<file path="src/rtl/skip_pkg.sv">
// Shared types and helpers for the clock-skip ring control stage.
// State encoding, default geometry and the skip-count clamp.
package skip_pkg;

   localparam int LEN_DEF = 16;
   localparam int CW_DEF  = 5;

   typedef enum logic [1:0] {
      S_IDLE  = 2'd0,
      S_GEN   = 2'd1,
      S_LOAD1 = 2'd2,
      S_LOAD2 = 2'd3
   } skip_state_e;

   // At least one pulse per ring period must always pass.
   function automatic int clamp_cnt(input int cnt, input int len);
      return (cnt > len - 1) ? len - 1 : cnt;
   endfunction

endpackage

</file>
<file path="src/rtl/skip_bres.sv">
// One Bresenham accumulator step: emits the mask bit for the
// current slot and the accumulator for the next slot.
module skip_bres
   import skip_pkg::*;
#(
   parameter int LEN = LEN_DEF,
   parameter int CW  = CW_DEF
) (
   input  logic [CW-1:0] acc_i,
   input  logic [CW-1:0] neff_i,
   output logic [CW-1:0] acc_o,
   output logic          bit_o
);

   localparam logic [CW:0] LenW = (CW+1)'(LEN);

   logic [CW:0] sum;
   logic [CW:0] wrap;

   assign sum  = {1'b0, acc_i} + {1'b0, neff_i};
   assign wrap = sum - LenW;

   always_comb begin
      bit_o = 1'b0;
      acc_o = sum[CW-1:0];
      if (sum >= LenW) begin
         bit_o = 1'b1;
         acc_o = wrap[CW-1:0];
      end
   end

endmodule

</file>
<file path="src/rtl/skip_ctrl.sv">
// Control stage for the clock-skip ring: builds an evenly spread
// skip mask, commits it and reloads the ring with E held low.
module skip_ctrl
   import skip_pkg::*;
#(
   parameter int LEN = LEN_DEF,
   parameter int CW  = CW_DEF,
   parameter logic [LEN-1:0] SEL0 = {{(LEN-1){1'b0}}, 1'b1}
) (
   input  logic           iCLK,
   input  logic           RST,
   input  logic           WR,
   input  logic [CW-1:0]  CNT,
   input  logic           ENA,
   output logic [LEN-1:0] MASK,
   output logic [LEN-1:0] rSEL,
   output logic           oRST,
   output logic           oE,
   output logic           BUSY,
   output logic           DONE
);

   localparam int IW = $clog2(LEN);
   localparam logic [IW-1:0] LastIdx = IW'(LEN - 1);

   skip_state_e    state_q, state_d;
   logic [CW-1:0]  neff_q, neff_d;
   logic [CW-1:0]  acc_q, acc_d;
   logic [IW-1:0]  idx_q, idx_d;
   logic [LEN-1:0] shadow_q, shadow_d;
   logic [LEN-1:0] mask_q, mask_d;
   logic           pend_q, pend_d;
   logic [CW-1:0]  pcnt_q, pcnt_d;
   logic           orst_q, orst_d;
   logic           rsth_q;
   logic           oe_q, oe_d;
   logic           busy_q, busy_d;
   logic           done_q, done_d;

   logic [CW-1:0]  cnt_eff;
   logic [CW-1:0]  bres_acc;
   logic           bres_bit;

   assign cnt_eff = CW'(clamp_cnt(int'(CNT), LEN));

   skip_bres #(
      .LEN (LEN),
      .CW  (CW)
   ) u_bres (
      .acc_i  (acc_q),
      .neff_i (neff_q),
      .acc_o  (bres_acc),
      .bit_o  (bres_bit)
   );

   always_comb begin
      state_d  = state_q;
      neff_d   = neff_q;
      acc_d    = acc_q;
      idx_d    = idx_q;
      shadow_d = shadow_q;
      mask_d   = mask_q;
      pend_d   = pend_q;
      pcnt_d   = pcnt_q;
      done_d   = 1'b0;

      if (WR && state_q != S_IDLE) begin
         pend_d = 1'b1;
         pcnt_d = cnt_eff;
      end

      unique case (state_q)
         S_IDLE: begin
            if (WR || pend_q) begin
               neff_d   = WR ? cnt_eff : pcnt_q;
               acc_d    = '0;
               idx_d    = '0;
               shadow_d = '0;
               pend_d   = 1'b0;
               state_d  = S_GEN;
            end
         end
         S_GEN: begin
            acc_d           = bres_acc;
            shadow_d[idx_q] = bres_bit;
            idx_d           = idx_q + 1'b1;
            if (idx_q == LastIdx) begin
               // Registered so MASK is valid in the LOAD1 cycle.
               mask_d  = shadow_d;
               state_d = S_LOAD1;
            end
         end
         S_LOAD1: begin
            state_d = S_LOAD2;
         end
         S_LOAD2: begin
            done_d  = 1'b1;
            state_d = S_IDLE;
         end
         default: begin
            state_d = S_IDLE;
         end
      endcase

      oe_d   = (state_d == S_IDLE) && ENA;
      busy_d = (state_d != S_IDLE);
      orst_d = rsth_q || (state_d == S_LOAD1) || (state_d == S_LOAD2);
   end

   always_ff @(posedge iCLK) begin
      if (RST) begin
         state_q  <= S_IDLE;
         neff_q   <= '0;
         acc_q    <= '0;
         idx_q    <= '0;
         shadow_q <= '0;
         mask_q   <= '0;
         pend_q   <= 1'b0;
         pcnt_q   <= '0;
         orst_q   <= 1'b1;
         rsth_q   <= 1'b1;
         oe_q     <= 1'b0;
         busy_q   <= 1'b0;
         done_q   <= 1'b0;
      end else begin
         state_q  <= state_d;
         neff_q   <= neff_d;
         acc_q    <= acc_d;
         idx_q    <= idx_d;
         shadow_q <= shadow_d;
         mask_q   <= mask_d;
         pend_q   <= pend_d;
         pcnt_q   <= pcnt_d;
         orst_q   <= orst_d;
         rsth_q   <= 1'b0;
         oe_q     <= oe_d;
         busy_q   <= busy_d;
         done_q   <= done_d;
      end
   end

   assign MASK = mask_q;
   assign rSEL = SEL0;
   assign oRST = orst_q;
   assign oE   = oe_q;
   assign BUSY = busy_q;
   assign DONE = done_q;

endmodule
</file>
<file path="config.mk">
export PLATFORM = asap7
export DESIGN_NAME = skip_ctrl
export DESIGN_NICKNAME = d
export VERILOG_FILES = /design/src/rtl/skip_pkg.sv /design/src/rtl/skip_bres.sv /design/src/rtl/skip_ctrl.sv
export SDC_FILE = /design/constraint.sdc
export NUM_CORES = 1
export LEC_CHECK = 0
export BUFFER_PORTS_ARGS = -buffer_cell BUFx2_ASAP7_75t_R
export CORE_ASPECT_RATIO = 2
export CORE_MARGIN = 2
export CORE_UTILIZATION = 50
export CORNER = TC
export CTS_CLUSTER_DIAMETER = 15
export CTS_CLUSTER_SIZE = 20
export DETAILED_ROUTE_END_ITERATION = 6
export PLACE_DENSITY_LB_ADDON = 0.05
export SKIP_LAST_GASP = 1
export SLEW_MARGIN = 25
export SYNTH_ARGS = -nofsm -noshare
export SYNTH_HDL_FRONTEND = slang
export SYNTH_SLANG_ARGS = --single-unit
</file>
<file path="constraint.sdc">
# times in ps, capacitances in fF
create_clock -name iCLK -period 490 [get_ports iCLK]
set_input_delay 98 -clock iCLK [delete_from_list [all_inputs] [get_ports iCLK]]
set_output_delay 98 -clock iCLK [all_outputs]
set_load 2 [all_outputs]
</file>
<file path="asap7_excerpts/config.mk">
# From asap7/config.mk (excerpt)
# The design's config.mk overrides what is set with ?=.
export DONT_USE_CELLS          = *x1p*_ASAP7* *xp*_ASAP7*
export DONT_USE_CELLS          += SDF* ICG*
export IO_PLACER_H             ?= M4
export IO_PLACER_V             ?= M5
export MIN_ROUTING_LAYER       ?= M2
export MIN_CLK_ROUTING_LAYER   ?= M4
export MAX_ROUTING_LAYER       ?= M7
</file>
<file path="asap7_excerpts/tech.lef">
# From asap7/lef/asap7_tech_1x_201209.lef (excerpt)
LAYER M1
  TYPE ROUTING ;
  DIRECTION VERTICAL ;
  PITCH 0.036 ;
  WIDTH 0.018 ;
END M1
LAYER M2
  TYPE ROUTING ;
  DIRECTION HORIZONTAL ;
  WIDTH 0.018 ;
  PITCH 0.045 0.036 ;
END M2
LAYER M3
  TYPE ROUTING ;
  DIRECTION VERTICAL ;
  PITCH 0.036 ;
  WIDTH 0.018 ;
END M3
LAYER M4
  TYPE ROUTING ;
  DIRECTION HORIZONTAL ;
  PITCH 0.048 ;
  WIDTH 0.024 ;
END M4
LAYER M5
  TYPE ROUTING ;
  DIRECTION VERTICAL ;
  PITCH 0.048 ;
  WIDTH 0.024 ;
END M5
LAYER M6
  TYPE ROUTING ;
  DIRECTION HORIZONTAL ;
  PITCH 0.064 ;
  WIDTH 0.032 ;
END M6
LAYER M7
  TYPE ROUTING ;
  DIRECTION VERTICAL ;
  PITCH 0.064 ;
  WIDTH 0.032 ;
  TYPE ROUTING ;
  DIRECTION VERTICAL ;
END M7
# From asap7/lef/asap7sc7p5t_28_R_1x_220121a.lef (excerpt)
SITE asap7sc7p5t
  CLASS CORE ;
  SIZE 0.054 BY 0.270 ;
END asap7sc7p5t
</file>
<file path="asap7_excerpts/setRC.tcl">
# From asap7/setRC.tcl (excerpt)
# Resistance in kohm and capacitance in fF, per um of wire. Final timing uses extracted values instead.
set_layer_rc -layer M2 -resistance 4.62311E-02 -capacitance 1.84542E-01
set_layer_rc -layer M3 -resistance 3.63251E-02 -capacitance 1.53955E-01
set_layer_rc -layer M4 -resistance 2.03083E-02 -capacitance 1.89434E-01
set_layer_rc -layer M5 -resistance 1.93005E-02 -capacitance 1.71593E-01
set_layer_rc -layer M6 -resistance 1.18619E-02 -capacitance 1.76146E-01
set_layer_rc -layer M7 -resistance 1.25311E-02 -capacitance 1.47030E-01
set_wire_rc -signal -resistance 3.23151E-02 -capacitance 1.73323E-01
set_wire_rc -clock -resistance 5.13971E-02 -capacitance 1.44549E-01
</file>
<file path="asap7_excerpts/cells.lib">
/* Parts of the Liberty data used for synthesis and timing (excerpt, values as in the source). It
   holds, for a selection of cell families, the type with the most instances after synthesis (run
   1). It also covers part of the worst setup path after layout (run 1). Delay tables are given for
   some arcs of that path, cut to the rows and columns near its slews and loads. Of an arc's
   conditions, only those that set its delay on the path are kept. The other tables are samples, cut
   to their first index points. Units and nominal conditions, the same in each file, are given once.
   Everything else is left out. */
/* asap7/lib/NLDM/asap7sc7p5t_AO_RVT_TT_nldm_211120.lib.gz */
library (asap7sc7p5t_AO_RVT_TT_nldm_211120) {
  delay_model : table_lookup;
  capacitive_load_unit (1,ff);
  leakage_power_unit : "1pW";
  time_unit : "1ps";
  voltage_unit : "1V";
  nom_temperature : 25;
  nom_voltage : 0.7;
  operating_conditions (PVT_0P7V_25C) {
    process : 1;
    temperature : 25;
    voltage : 0.7;
  }
  lu_table_template (delay_template_7x7_x1) {
    variable_1 : input_net_transition;
    variable_2 : total_output_net_capacitance;
  }
  cell (AO33x2_ASAP7_75t_R) {
    area : 0.1458;
    pin (Y) {
      direction : output;
      function : "(A1 * A2 * A3) + (B1 * B2 * B3)";
      max_capacitance : 92.16;
      timing () {
        related_pin : "B1";
        timing_sense : positive_unate;
        timing_type : combinational;
        when : "(A1 * A2 * !A3 * B2 * B3)";
        cell_fall (delay_template_7x7_x1) {
          index_1 ("20, 40, 80");
          index_2 ("1.44, 2.88");
          values ( \
            "42.0579, 46.2213", \
            "48.757, 53.0119", \
            "60.5119, 64.8217" \
          );
        }
      }
    }
    pin (A1) {
      direction : input;
      capacitance : 0.492687;
    }
    pin (A2) {
      direction : input;
      capacitance : 0.428966;
    }
    pin (A3) {
      direction : input;
      capacitance : 0.462165;
    }
    pin (B1) {
      direction : input;
      capacitance : 0.525446;
    }
    pin (B2) {
      direction : input;
      capacitance : 0.467888;
    }
    pin (B3) {
      direction : input;
      capacitance : 0.489034;
    }
  }
  cell (AOI21x1_ASAP7_75t_R) {
    area : 0.11664;
    pin (Y) {
      direction : output;
      function : "(!A1 * !B) + (!A2 * !B)";
      max_capacitance : 23.04;
      timing () {
        related_pin : "B";
        timing_sense : negative_unate;
        timing_type : combinational;
        when : "(A1 * !A2)";
        cell_rise (delay_template_7x7_x1) {
          index_1 ("10, 20, 40");
          index_2 ("0.36, 0.72, 1.44");
          values ( \
            "10.3047, 11.7541, 14.7002", \
            "13.0771, 14.8806, 17.9231", \
            "16.8376, 19.17, 23.2923" \
          );
        }
      }
    }
    pin (A1) {
      direction : input;
      capacitance : 1.11252;
    }
    pin (A2) {
      direction : input;
      capacitance : 0.963289;
    }
    pin (B) {
      direction : input;
      capacitance : 1.13437;
    }
  }
}
/* asap7/lib/NLDM/asap7sc7p5t_INVBUF_RVT_TT_nldm_220122.lib.gz */
library (asap7sc7p5t_INVBUF_RVT_TT_nldm_211120) {
  cell (BUFx2_ASAP7_75t_R) {
    area : 0.0729;
    leakage_power () {
      value : 136.426;
    }
    pin (Y) {
      direction : output;
      function : "A";
      max_capacitance : 92.16;
    }
    pin (A) {
      direction : input;
      capacitance : 0.534279;
    }
  }
  cell (INVx1_ASAP7_75t_R) {
    area : 0.04374;
    leakage_power () {
      value : 51.1588;
    }
    pin (Y) {
      direction : output;
      function : "!A";
      max_capacitance : 46.08;
    }
    pin (A) {
      direction : input;
      capacitance : 0.619928;
    }
  }
}
/* asap7/lib/NLDM/asap7sc7p5t_OA_RVT_TT_nldm_211120.lib.gz */
library (asap7sc7p5t_OA_RVT_TT_nldm_211120) {
  cell (OAI21x1_ASAP7_75t_R) {
    area : 0.11664;
    leakage_power () {
      value : 140.085;
    }
    pin (Y) {
      direction : output;
      function : "(!A1 * !A2) + (!B)";
      max_capacitance : 46.08;
    }
    pin (A1) {
      direction : input;
      capacitance : 1.1124;
    }
    pin (A2) {
      direction : input;
      capacitance : 0.952497;
    }
    pin (B) {
      direction : input;
      capacitance : 1.25069;
    }
  }
}
/* asap7/lib/NLDM/asap7sc7p5t_SEQ_RVT_TT_nldm_220123.lib */
library (asap7sc7p5t_SEQ_RVT_TT_nldm_220123) {
  lu_table_template (delay_template_7x7) {
    variable_1 : input_net_transition;
    variable_2 : total_output_net_capacitance;
  }
  power_lut_template (passive_power_template_7x1) {
    variable_1 : input_transition_time;
  }
  cell (DFFHQNx1_ASAP7_75t_R) {
    area : 0.2916;
    leakage_power () {
      value : 229.737;
    }
    pin (QN) {
      direction : output;
      function : "IQN";
      max_capacitance : 46.08;
      timing () {
        related_pin : "CLK";
        timing_sense : non_unate;
        timing_type : rising_edge;
        cell_fall (delay_template_7x7) {
          index_1 ("20, 40");
          index_2 ("2.88, 5.76");
          values ( \
            "63.9543, 76.3841", \
            "69.5821, 82.014" \
          );
        }
      }
    }
    pin (CLK) {
      direction : input;
      capacitance : 0.474736;
      internal_power () {
        when : "(!D * !QN)";
        fall_power (passive_power_template_7x1) {
          index_1 ("5, 10");
          values ( \
            "0.573837, 0.570405" \
          );
        }
      }
    }
    pin (D) {
      direction : input;
      capacitance : 0.558822;
    }
    ff (IQN,IQNN) {
      clocked_on : "CLK";
      next_state : "!D";
    }
  }
}
/* asap7/lib/NLDM/asap7sc7p5t_SIMPLE_RVT_TT_nldm_211120.lib.gz */
library (asap7sc7p5t_SIMPLE_RVT_TT_nldm_211120) {
  lu_table_template (delay_template_7x7_x1) {
    variable_1 : input_net_transition;
    variable_2 : total_output_net_capacitance;
  }
  cell (AND3x1_ASAP7_75t_R) {
    area : 0.08748;
    leakage_power () {
      value : 100.76;
    }
    pin (Y) {
      direction : output;
      function : "(A * B * C)";
      max_capacitance : 46.08;
    }
    pin (A) {
      direction : input;
      capacitance : 0.589755;
    }
    pin (B) {
      direction : input;
      capacitance : 0.553015;
    }
    pin (C) {
      direction : input;
      capacitance : 0.55229;
    }
  }
  cell (FAx1_ASAP7_75t_R) {
    area : 0.20412;
    pin (CON) {
      direction : output;
      function : "(!A * !B) + (!A * !CI) + (!B * !CI)";
      max_capacitance : 46.08;
      timing () {
        related_pin : "CI";
        timing_sense : negative_unate;
        timing_type : combinational;
        when : "(A * !B)";
        cell_fall (delay_template_7x7_x1) {
          index_1 ("10, 20, 40");
          index_2 ("1.44, 2.88");
          values ( \
            "20.0678, 28.4641", \
            "23.1991, 31.6901", \
            "29.6789, 38.1638" \
          );
        }
      }
    }
    pin (SN) {
      direction : output;
      function : "(A * B * !CI) + (A * !B * CI) + (!A * B * CI) + (!A * !B * !CI)";
      max_capacitance : 46.08;
    }
    pin (A) {
      direction : input;
      capacitance : 1.82696;
    }
    pin (B) {
      direction : input;
      capacitance : 1.99671;
    }
    pin (CI) {
      direction : input;
      capacitance : 1.49446;
    }
  }
  cell (MAJx2_ASAP7_75t_R) {
    area : 0.13122;
    pin (Y) {
      direction : output;
      function : "(A * B) + (A * C) + (B * C)";
      max_capacitance : 92.16;
      timing () {
        related_pin : "B";
        timing_sense : positive_unate;
        timing_type : combinational;
        when : "(A * !C)";
        cell_fall (delay_template_7x7_x1) {
          index_1 ("40, 80");
          index_2 ("2.88, 5.76");
          values ( \
            "42.7396, 48.5656", \
            "52.7693, 58.7839" \
          );
        }
      }
    }
    pin (A) {
      direction : input;
      capacitance : 0.597618;
    }
    pin (B) {
      direction : input;
      capacitance : 1.12771;
    }
    pin (C) {
      direction : input;
      capacitance : 0.95901;
    }
  }
  cell (NOR2x1_ASAP7_75t_R) {
    area : 0.08748;
    pin (Y) {
      direction : output;
      function : "(!A * !B)";
      max_capacitance : 46.08;
      timing () {
        related_pin : "A";
        timing_sense : negative_unate;
        timing_type : combinational;
        cell_rise (delay_template_7x7_x1) {
          index_1 ("40, 80");
          index_2 ("1.44, 2.88, 5.76");
          values ( \
            "20.6124, 27.3509, 39.1046", \
            "25.9927, 34.468, 48.3573" \
          );
        }
      }
    }
    pin (A) {
      direction : input;
      capacitance : 1.00136;
    }
    pin (B) {
      direction : input;
      capacitance : 1.01718;
    }
  }
  cell (OR4x2_ASAP7_75t_R) {
    area : 0.11664;
    pin (Y) {
      direction : output;
      function : "(A) + (B) + (C) + (D)";
      max_capacitance : 92.16;
      timing () {
        related_pin : "C";
        timing_sense : positive_unate;
        timing_type : combinational;
        cell_fall (delay_template_7x7_x1) {
          index_1 ("5, 10, 20");
          index_2 ("5.76, 11.52");
          values ( \
            "56.8779, 68.85", \
            "57.9563, 69.9492", \
            "59.9689, 71.9651" \
          );
        }
      }
    }
    pin (A) {
      direction : input;
      capacitance : 0.594252;
    }
    pin (B) {
      direction : input;
      capacitance : 0.551577;
    }
    pin (C) {
      direction : input;
      capacitance : 0.548324;
    }
    pin (D) {
      direction : input;
      capacitance : 0.565738;
    }
  }
}
</file>
The excerpt's cells in the synthesized netlist (run 1)
{"cell": "DFFHQNx1", "n": 57, "total_area_um2": 16.621}
{"cell": "INVx1", "n": 50, "total_area_um2": 2.187}
{"cell": "OAI21x1", "n": 33, "total_area_um2": 3.849}
{"cell": "BUFx2", "n": 30, "total_area_um2": 2.187}
{"cell": "AND3x1", "n": 20, "total_area_um2": 1.750}
{"cell": "AO33x2", "n": 14, "total_area_um2": 2.041}
{"cell": "NOR2x1", "n": 9, "total_area_um2": 0.787}
{"cell": "AOI21x1", "n": 6, "total_area_um2": 0.700}
{"cell": "MAJx2", "n": 4, "total_area_um2": 0.525}
{"cell": "FAx1", "n": 1, "total_area_um2": 0.204}
{"cell": "OR4x2", "n": 1, "total_area_um2": 0.117}
{"cell": "other types (25)", "n": 105, "total_area_um2": 11.649}
{"cell": "total", "n": 330, "total_area_um2": 42.617}

Cell delays on the worst setup path of the routed design (run 1)
Extracted parasitics: loads include the wires, and delays are computed at the effective capacitance, not at the whole load.
{"block": "layout_path_start", "kind": "register -> register", "launch_clock_arrival_ps": 61.3}
{"cell": "DFFHQNx1", "arc": "CLK to QN", "edge_in_out": "rise to fall", "wire_delay_in_ps": 0.0, "input_transition_ps": 20.4, "load_fF": 4.56, "cell_delay_ps": 71.1, "out_arrival_ps": 132.4}
{"cell": "NOR2x1", "arc": "A to Y", "edge_in_out": "fall to rise", "wire_delay_in_ps": 0.2, "input_transition_ps": 47.9, "load_fF": 1.55, "cell_delay_ps": 22.2, "out_arrival_ps": 154.8}
{"cell": "FAx1", "arc": "CI to CON", "edge_in_out": "rise to fall", "wire_delay_in_ps": 0.1, "input_transition_ps": 25.3, "load_fF": 2.18, "cell_delay_ps": 29.3, "out_arrival_ps": 184.1}
{"cell": "MAJx2", "arc": "B to Y", "edge_in_out": "fall to fall", "wire_delay_in_ps": 0.1, "input_transition_ps": 41.1, "load_fF": 4.62, "cell_delay_ps": 46.1, "out_arrival_ps": 230.3}
{"cell": "AOI21x1", "arc": "B to Y", "edge_in_out": "fall to rise", "wire_delay_in_ps": 0.6, "input_transition_ps": 24.9, "load_fF": 1.17, "cell_delay_ps": 18.0, "out_arrival_ps": 248.9}
{"cell": "AOI21x1", "arc": "B to Y", "edge_in_out": "rise to fall", "wire_delay_in_ps": 0.1, "input_transition_ps": 27.6, "load_fF": 0.79, "cell_delay_ps": 12.4, "out_arrival_ps": 261.3}
{"cell": "OR4x2", "arc": "C to Y", "edge_in_out": "fall to fall", "wire_delay_in_ps": 0.1, "input_transition_ps": 17.8, "load_fF": 11.46, "cell_delay_ps": 69.6, "out_arrival_ps": 331.0}
{"cell": "AO33x2", "arc": "B1 to Y", "edge_in_out": "fall to fall", "wire_delay_in_ps": 3.2, "input_transition_ps": 55.7, "load_fF": 0.59, "cell_delay_ps": 50.8, "out_arrival_ps": 385.0}
{"block": "layout_path_end", "t_arrival_ps": 385.0, "t_required_ps": 546.2, "setup_slack_ps": 161.2}

==> results of run 1 <==
-- state kept, by name, indices dropped and copies added (netlist names) --
name and count:
oRST 1, MASK 16, BUSY 1, neff_q 5, state_q 2, pcnt_q 4
acc_q 5, pend_q 1, oE 1, shadow_q 15, rsth_q 1, idx_q 4
DONE 1
-- cell families after synthesis --
family	count (synthesis)	share of synthesized area, %
DFF	57	39.0
buffers and inverters	92	14.1
xor gates and xnor gates	5	1.88
and+or+nand+nor	74	15.6
adders and majority gates	5	1.71
other	2	0.205
AOI/OAI and AO/OA	95	27.5
-- Yosys cell counts (5+ instances only) --
master	number	area, um2
AND2x2	7	0.612
AND3x1	20	1.75
AND4x1	7	0.714
AO21x1	6	0.525
AO33x2	14	2.04
AOI211x1	5	0.875
AOI21x1	6	0.700
BUFx2	30	2.19
DFFHQNx1	57	16.6
INVx1	50	2.19
NAND2x1	14	1.22
NOR2x1	9	0.787
OA211x2	19	2.22
OAI21x1	33	3.85
OR3x1	14	1.22
-- worst max-delay path by stage --
stage / from / end / slack (ps) / cells past startpoint
after floorplan: neff_q[0] / shadow_q[11] / 181 / 8
after global placement: WR / idx_q[3] / 160 / 6
after detailed placement: WR / idx_q[3] / 156 / 6
after CTS: state_q[0] / idx_q[2] / 160 / 5
after global routing: neff_q[0] / shadow_q[14] / 151 / 7
final: neff_q[0] / shadow_q[14] / 161 / 7
-- cell type report --
cell class / count / area [um2] / area share, %
clock inverters: 2 / 0.146 / 0.312
inverters: 51 / 2.26 / 4.83
flip-flops and latches: 57 / 16.6 / 35.5
multi-input cells: 179 / 19.9 / 42.6
well taps: 94 / 2.74 / 5.86
clock buffers: 14 / 2.00 / 4.27
tie cells: 16 / 0.700 / 1.50
repair buffers: 31 / 2.42 / 5.17
-- critical path, stage by stage, from the launching register on --
cell and delay [ps]:
DFFHQNx1 71, NOR2x1 22, FAx1 29, MAJx2 46, AOI21x1 18, AOI21x1 12, OR4x2 70, AO33x2 51
-- layer usage --
metal  vias to the layer above  wire, um  track usage [%]
M7                           -         0                0
M6                           0         0                0
M5                           0        45             2.57
M4                          43        47             2.11
M3                         102       422             12.2
M2                        1510       281             10.0
M1                        1136         -                -
-- through the flow --
step / area [um2] / total power, mW
floorplan: 43.2 / 0.182
global placement: 44.4 / 0.182
detailed placement: 44.4 / 0.182
CTS: 46.5 / 0.311
global route: 46.8 / 0.319
finish: 46.8 / 0.310
-- power by group through the flow --
| stage | sequential, mW | combinational (mW) | clock (mW) |
|---|---|---|---|
| 2_1_floorplan | 0.149 | 0.0328 | 0 |
| 3_3_place_gp | 0.151 | 0.0306 | 0 |
| 3_5_place_dp | 0.151 | 0.0307 | 0 |
| 4_1_cts | 0.146 | 0.0307 | 0.134 |
| 5_1_grt | 0.146 | 0.0334 | 0.140 |
| 6_report | 0.146 | 0.0316 | 0.133 |
==> impl_metrics.yaml, run 1 <==
run_status:
  status: "complete, no violations"
timing:
  finalHoldViolations: 0
  fin_crit_sh_pct: 67.1
  maxSlewViolCount: 0
  max_freq_mhz: 3040
  slew_headroom_pct: 54.1
  tns_ps: 0
  finalSetupViolations: 0
  skew_ps: 3.78
  fin_crit_ps: 329
  worst_pin_slew_ps: 147
  rsz0062_at_grt: "false"
  timing.hold.ws_ps: 50.6
  setup_ws_ps: 161
cts:
  cts_htree_levels: 3
  clockBufferDepth: 2
  clkSinkCount: 57
  hold_buffers: 0
  numCtsBuffers: 9
  cts-root-buf: "BUFx4"
  cts_setup_buffers: 0
  cts_tree: "built"
  clock_latency_ps: 62
  cts_resized: 0
  clk_pin_slew_ps: 21
floorplanning:
  start_util_pct: 52.3
  die_h_um: 17.1
  coreArea_um2: 81.5
  rows: 47
  num_io_pins: 45
  die-area_um2: 180
  die_w_um: 10.5
critical_path:
  r2r_slack_ps: 161
  critical_path_class: "reg -> reg"
  crit_fanout: 16
  timing.rr.start: "neff_q[0]"
  worst_setup_path_end_kind: "flip-flop"
  r2r-end: "shadow_q[14]"
  start_kind: "flip-flop"
  required_ps: 546
  reg2reg_depth: 7
  crit_arrival_ps: 385
synth:
  ys.flop_type: "DFFHQNx1"
  synth-seq-cells: 57
  async_reset_ff_share_pct: 0
  seq_area_frac_synth_pct: 39.0
  synth_area_um2: 42.6
  syn-instance-count: 330
  ys_types: 36
  synth_warnings: 1
  syn_area_per_cell_um2: 0.129
power:
  power_density_nw_per_um2: 6620
  leakage_nw: 40.4
  seqPwrFrac_pct: 47.0
  clockPowerShare_pct: 42.8
  combPwrFrac_pct: 10.2
  p_int_mw: 0.232
  peakVddDrop_v: 0.00201
  swShare_pct: 25.0
  switchingPower_mw: 0.0775
placement:
  place_congestion: 0.533
  port_buffers: 28
  hpwl_um: 579
  dp_slack_ps: 156
  placed_cells: 426
worst_hold_path:
  worst_hold_startpoint: "ENA"
  holdPathStages: 2
  whs_endpoint: "oE"
  hp-class: "in -> reg"
route:
  via_count: 2791
  dr.pass1.iters: 4
  drt_iter0_drc: 113
  route.detailed.drc: 0
  routedWlPerCell_um: 1.79
  ant_nets: 0
  routed_wl_um: 796
  via_per_inst: 6.29
final_layout:
  fill_cells: 484
  n_antenna_cell: 0
  nets: 355
  areaGrowthSynthToFinish_pct: 9.82
  utilization_pct: 57.4
  drive_gt1_share_pct: 30.3
  final_cells: 444
  final_cell_mix: "DFFHQNx1, INVx1, OAI21x1"
  final_common_cell: "DFFHQNx1"
grt:
  grt_overflow_total: 0
  grt_max_degree: 44
  grt_pass1_vias: 2689
  grt_pass1_wl_um: 1290
  track_usage_pct: 5.57
job:
  maxCapViolCount: 0
No activity file was read; power rests on OpenSTA's default activity.
==> inputs of run 2 (changes only) <==
Clock period 490 ps to 331 ps, I/O delays scaled along.
==> run 2 against run 1 <==
Clock-buffer cell count unchanged. Sequential share of layout area shrank 0.35 points. Via count grew 2.8%. Highest routed layer unchanged. Register-to-register slack got worse by 150 ps. Combinational power rose by 59%. Wire length increased by 0.75%. Clock power increased by 22%. Core utilization increased by 0.57 points.
==> impl_metrics.yaml, run 2 (synthesis gave the netlist of run 1 again) <==
run_status:
  status: "complete, no violations"
route:
  routedWlPerCell_um: 1.77
  via_count: 2870
  route.detailed.drc: 0
  via_per_inst: 6.35
  routed_wl_um: 802
  dr.pass1.iters: 3
  ant_nets: 0
  drt_iter0_drc: 49
final_layout:
  areaGrowthSynthToFinish_pct: 10.9
  n_antenna_cell: 0
  final_common_cell: "DFFHQNx1"
  fill_cells: 457
  nets: 364
  largest_register_ff_count: 16
  utilization_pct: 58.0
  regArea_um2: 16.6
  final_cell_mix: "DFFHQNx1, INVx1, OAI21x1"
  drive_gt1_share_pct: 31.8
  multi_input_area_um2: 19.9
floorplanning:
  num_io_pins: 45
  coreArea_um2: 81.5
  start_util_pct: 52.3
  die-area_um2: 180
  die_h_um: 17.1
  die_w_um: 10.5
  rows: 47
timing:
  finalHoldViolations: 0
  max_freq_mhz: 3130
  worst_pin_slew_ps: 104
  tns_ps: 0
  setup_ws_ps: 11.3
  maxSlewViolCount: 0
  fin_crit_sh_pct: 96.6
  timing.hold.ws_ps: 19.8
  skew_ps: 3.43
  finalSetupViolations: 0
  rsz0062_at_grt: "false"
  slew_headroom_pct: 67.6
  fin_crit_ps: 320
grt:
  grt_pass1_wl_um: 1280
  grt_pass1_vias: 2614
  track_usage_pct: 5.63
  grt_max_degree: 44
  grt_overflow_total: 0
cts:
  cts-root-buf: "BUFx4"
  cts_tree: "built"
  clock_latency_ps: 61
  numCtsBuffers: 9
  clkSinkCount: 57
  hold_buffers: 0
  clk_pin_slew_ps: 19
  cts_setup_buffers: 0
  cts_resized: 0
  cts_htree_levels: 3
  clockBufferDepth: 2
power:
  peakVddDrop_v: 0.00189
  leakage_nw: 41.7
  power_density_nw_per_um2: 9020
placement:
  dp_slack_ps: 16.2
  port_buffers: 28
  hpwl_um: 608
  place_congestion: 0.542
worst_hold_path:
  hp-class: "in -> reg"
critical_path:
  crit_fanout: 16
  crit_arrival_ps: 376
  critical_path_class: "reg -> reg"
  worst_setup_path_end_kind: "flip-flop"
  start_kind: "flip-flop"
  required_ps: 387
job:
  maxCapViolCount: 0
[run 2: final timing paths]
kind	start	endpoint	slack, ps	cells after the start
worst max-delay path	acc_q[0]	shadow_q[14]	11	7
worst min-delay path	ENA	oE	20	2
worst max register to register	acc_q[0]	shadow_q[14]	11	7
worst min register to register	pcnt_q[0]	pcnt_q[0]	66	2
[run 2: cell type report]
type,count,area share (%)
multi-input cells,179,42.1
flip-flops and latches,57,35.2
repair buffers,40,7.03
well taps,94,5.80
inverters,51,4.78
clock buffers,14,3.45
tie cells,16,1.48
clock inverters,1,0.154
[run 2: where the power goes]
part	switching, mW	total (mW)	internal, mW	leakage (nW)
clock network	0.0731	0.162	0.0889	2.11
logic	0.0311	0.0504	0.0193	27.0
registers	0.00477	0.214	0.209	12.6
[run 2: per-layer routing]
layer | global-route usage [%] | up-vias | wire length, um
M1 | - | 1153 | -
M3 | 13.0 | 114 | 448
M5 | 2.41 | 0 | 38
M2 | 9.68 | 1568 | 266
M7 | 0 | - | 0
M4 | 2.02 | 35 | 49
M6 | 0 | 0 | 0
[run 2: stage by stage]
| step | cells | total power, mW | instance area (um2) |
|---|---|---|---|
| 2_1_floorplan | 344 | 0.269 | 43.2 |
| 4_1_cts | 452 | 0.428 | 47.3 |
| 3_3_place_gp | 437 | 0.272 | 45.6 |
| 3_5_place_dp | 437 | 0.272 | 45.6 |
| 5_1_grt | 452 | 0.438 | 47.3 |
| 6_report | 452 | 0.426 | 47.3 |
[run 2: worst max-delay path, cell delays in order, from the launching register on]
cell and delay [ps]:
DFFHQNx1 65, NOR2x1 21, FAx1 30, MAJx2 46
AOI21x1 18, AOI21x1 12, OR4x2 69, AO33x2 51
==> inputs of run 3 (changes only) <==
Settings changed: BUFFER_PORTS_ARGS -buffer_cell BUFx2_ASAP7_75t_R to not set, CORE_MARGIN 2 to not set, DONT_BUFFER_PORTS set to 1.
==> run 3 against run 2 <==
Sequential power is essentially flat. Clock power increased by 20%. Sequential share of layout area is 1.2 points higher. Via count down 3.7%. Flip-flop and latch count is the same. Critical endpoint is now shadow_q[1]. Largest power group unchanged.
==> impl_metrics.yaml, run 3 (synthesis gave the netlist of run 1 again) <==
cts:
  clockBufferDepth: 2
  cts_htree_levels: 3
  numCtsBuffers: 9
  cts_setup_buffers: 0
  clk_pin_slew_ps: 20
  clkSinkCount: 57
  cts_resized: 0
  cts_tree: "built"
  clock_latency_ps: 61
  cts-root-buf: "BUFx4"
timing:
  max_freq_mhz: 3230
  worst_pin_slew_ps: 137
  rsz0062_at_grt: "false"
  tns_ps: 0
  fin_crit_ps: 310
  finalSetupViolations: 0
  slew_headroom_pct: 57.1
  skew_ps: 3.73
  maxSlewViolCount: 0
  setup_ws_ps: 21.2
  fin_crit_sh_pct: 93.6
  finalHoldViolations: 0
critical_path:
  crit_arrival_ps: 365
  critical_path_class: "reg -> reg"
  start_kind: "flip-flop"
  worst_setup_path_end_kind: "flip-flop"
  crit_fanout: 8
  required_ps: 387
  r2r_slack_ps: 21
floorplanning:
  num_io_pins: 45
  coreArea_um2: 84.0
  die_w_um: 8.53
  die_h_um: 15.1
  die-area_um2: 128
  rows: 48
  start_util_pct: 50.7
run_status:
  status: "complete, no violations"
route:
  via_count: 2765
  ant_nets: 0
  via_per_inst: 6.45
  route.detailed.drc: 0
  routed_wl_um: 763
  dr.pass1.iters: 4
  routedWlPerCell_um: 1.78
  drt_iter0_drc: 64
placement:
  place_congestion: 0.495
  port_buffers: 0
  dp_slack_ps: 12.9
  hpwl_um: 513
final_layout:
  drive_gt1_share_pct: 26.4
  final_common_cell: "DFFHQNx1"
  n_antenna_cell: 0
  largest_register_ff_count: 16
  areaGrowthSynthToFinish_pct: 7.25
  nets: 338
  utilization_pct: 54.4
  final_cell_mix: "DFFHQNx1, INVx1, OAI21x1"
power:
  switchingPower_mw: 0.111
  leakage_nw: 39.1
  combPwrFrac_pct: 10.2
  peakVddDrop_v: 0.00274
  swShare_pct: 24.4
  p_int_mw: 0.344
  seqPwrFrac_pct: 47.0
  power_density_nw_per_um2: 9950
  clockPowerShare_pct: 42.8
worst_hold_path:
  hp-class: "in -> reg"
job:
  maxCapViolCount: 0
grt:
  grt_pass1_wl_um: 1220
  grt_pass1_vias: 2589
  grt_max_degree: 44
  grt_overflow_total: 0
  track_usage_pct: 7.73
==> run 3: layer usage <==
metal	wire length, um	global-route usage (%)	up-vias	part of all wire (%)
M7	0	0	-	0
M6	0	0	0	0
M5	40	3.53	0	5.2
M4	53	2.60	45	6.9
M3	383	15.3	144	50
M2	284	16.3	1471	37
M1	-	-	1105	-
==> run 3: what timing repair did <==
action,CTS,global route
hold buffers,1,1
endpoints found under the setup margin,0,14
hold endpoints to repair,9,1
==> run 3: power by group through the flow <==
stage	Sequential, mW	Clock [mW]	Combinational [mW]
after floorplan	0.221	0	0.0486
after global placement	0.222	0	0.0444
after detailed placement	0.222	0	0.0447
after CTS	0.214	0.197	0.0457
after global routing	0.214	0.204	0.0488
final	0.214	0.195	0.0462
==> run 3: path summary, 6_finish.rpt <==
path	start	end	depth (start not counted)
worst max-delay path	acc_q[0]	shadow_q[1]	7
worst min-delay path	RST	DONE	2
worst max register to register	acc_q[0]	shadow_q[1]	7
worst min register to register	pcnt_q[0]	pcnt_q[0]	2
==> run 3: stage by stage <==
| step | hold slack, ps | instance area [um2] | instances | power, mW |
|---|---|---|---|---|
| finish | 9.64 | 45.7 | 429 | 0.455 |
| global route | 5.94 | 45.7 | 429 | 0.467 |
| CTS | 1.01 | 45.5 | 427 | 0.456 |
| detailed placement | 57.3 | 43.3 | 410 | 0.266 |
| global placement | 57.3 | 43.3 | 410 | 0.266 |
| floorplan | 55.6 | 43.2 | 344 | 0.269 |
==> run 3: area by class of cell <==
| cell class | count | area, um2 |
|---|---|---|
| flip-flops and latches | 57 | 16.6 |
| tie cells | 16 | 0.700 |
| multi-input cells | 180 | 20.0 |
| fillers | 465 | 38.3 |
| repair buffers | 13 | 1.17 |
| well taps | 96 | 2.80 |
| inverters | 51 | 2.26 |
| clock inverters | 2 | 0.146 |
| clock buffers | 14 | 2.00 |
==> run 3: worst max-delay path: stages, from the launching register on <==
cell	delay, ps
DFFHQNx1	65
NOR2x1	21
FAx1	31
MAJx2	46
AOI21x1	18
AOI21x1	16
OR4x1	58
AO33x2	48
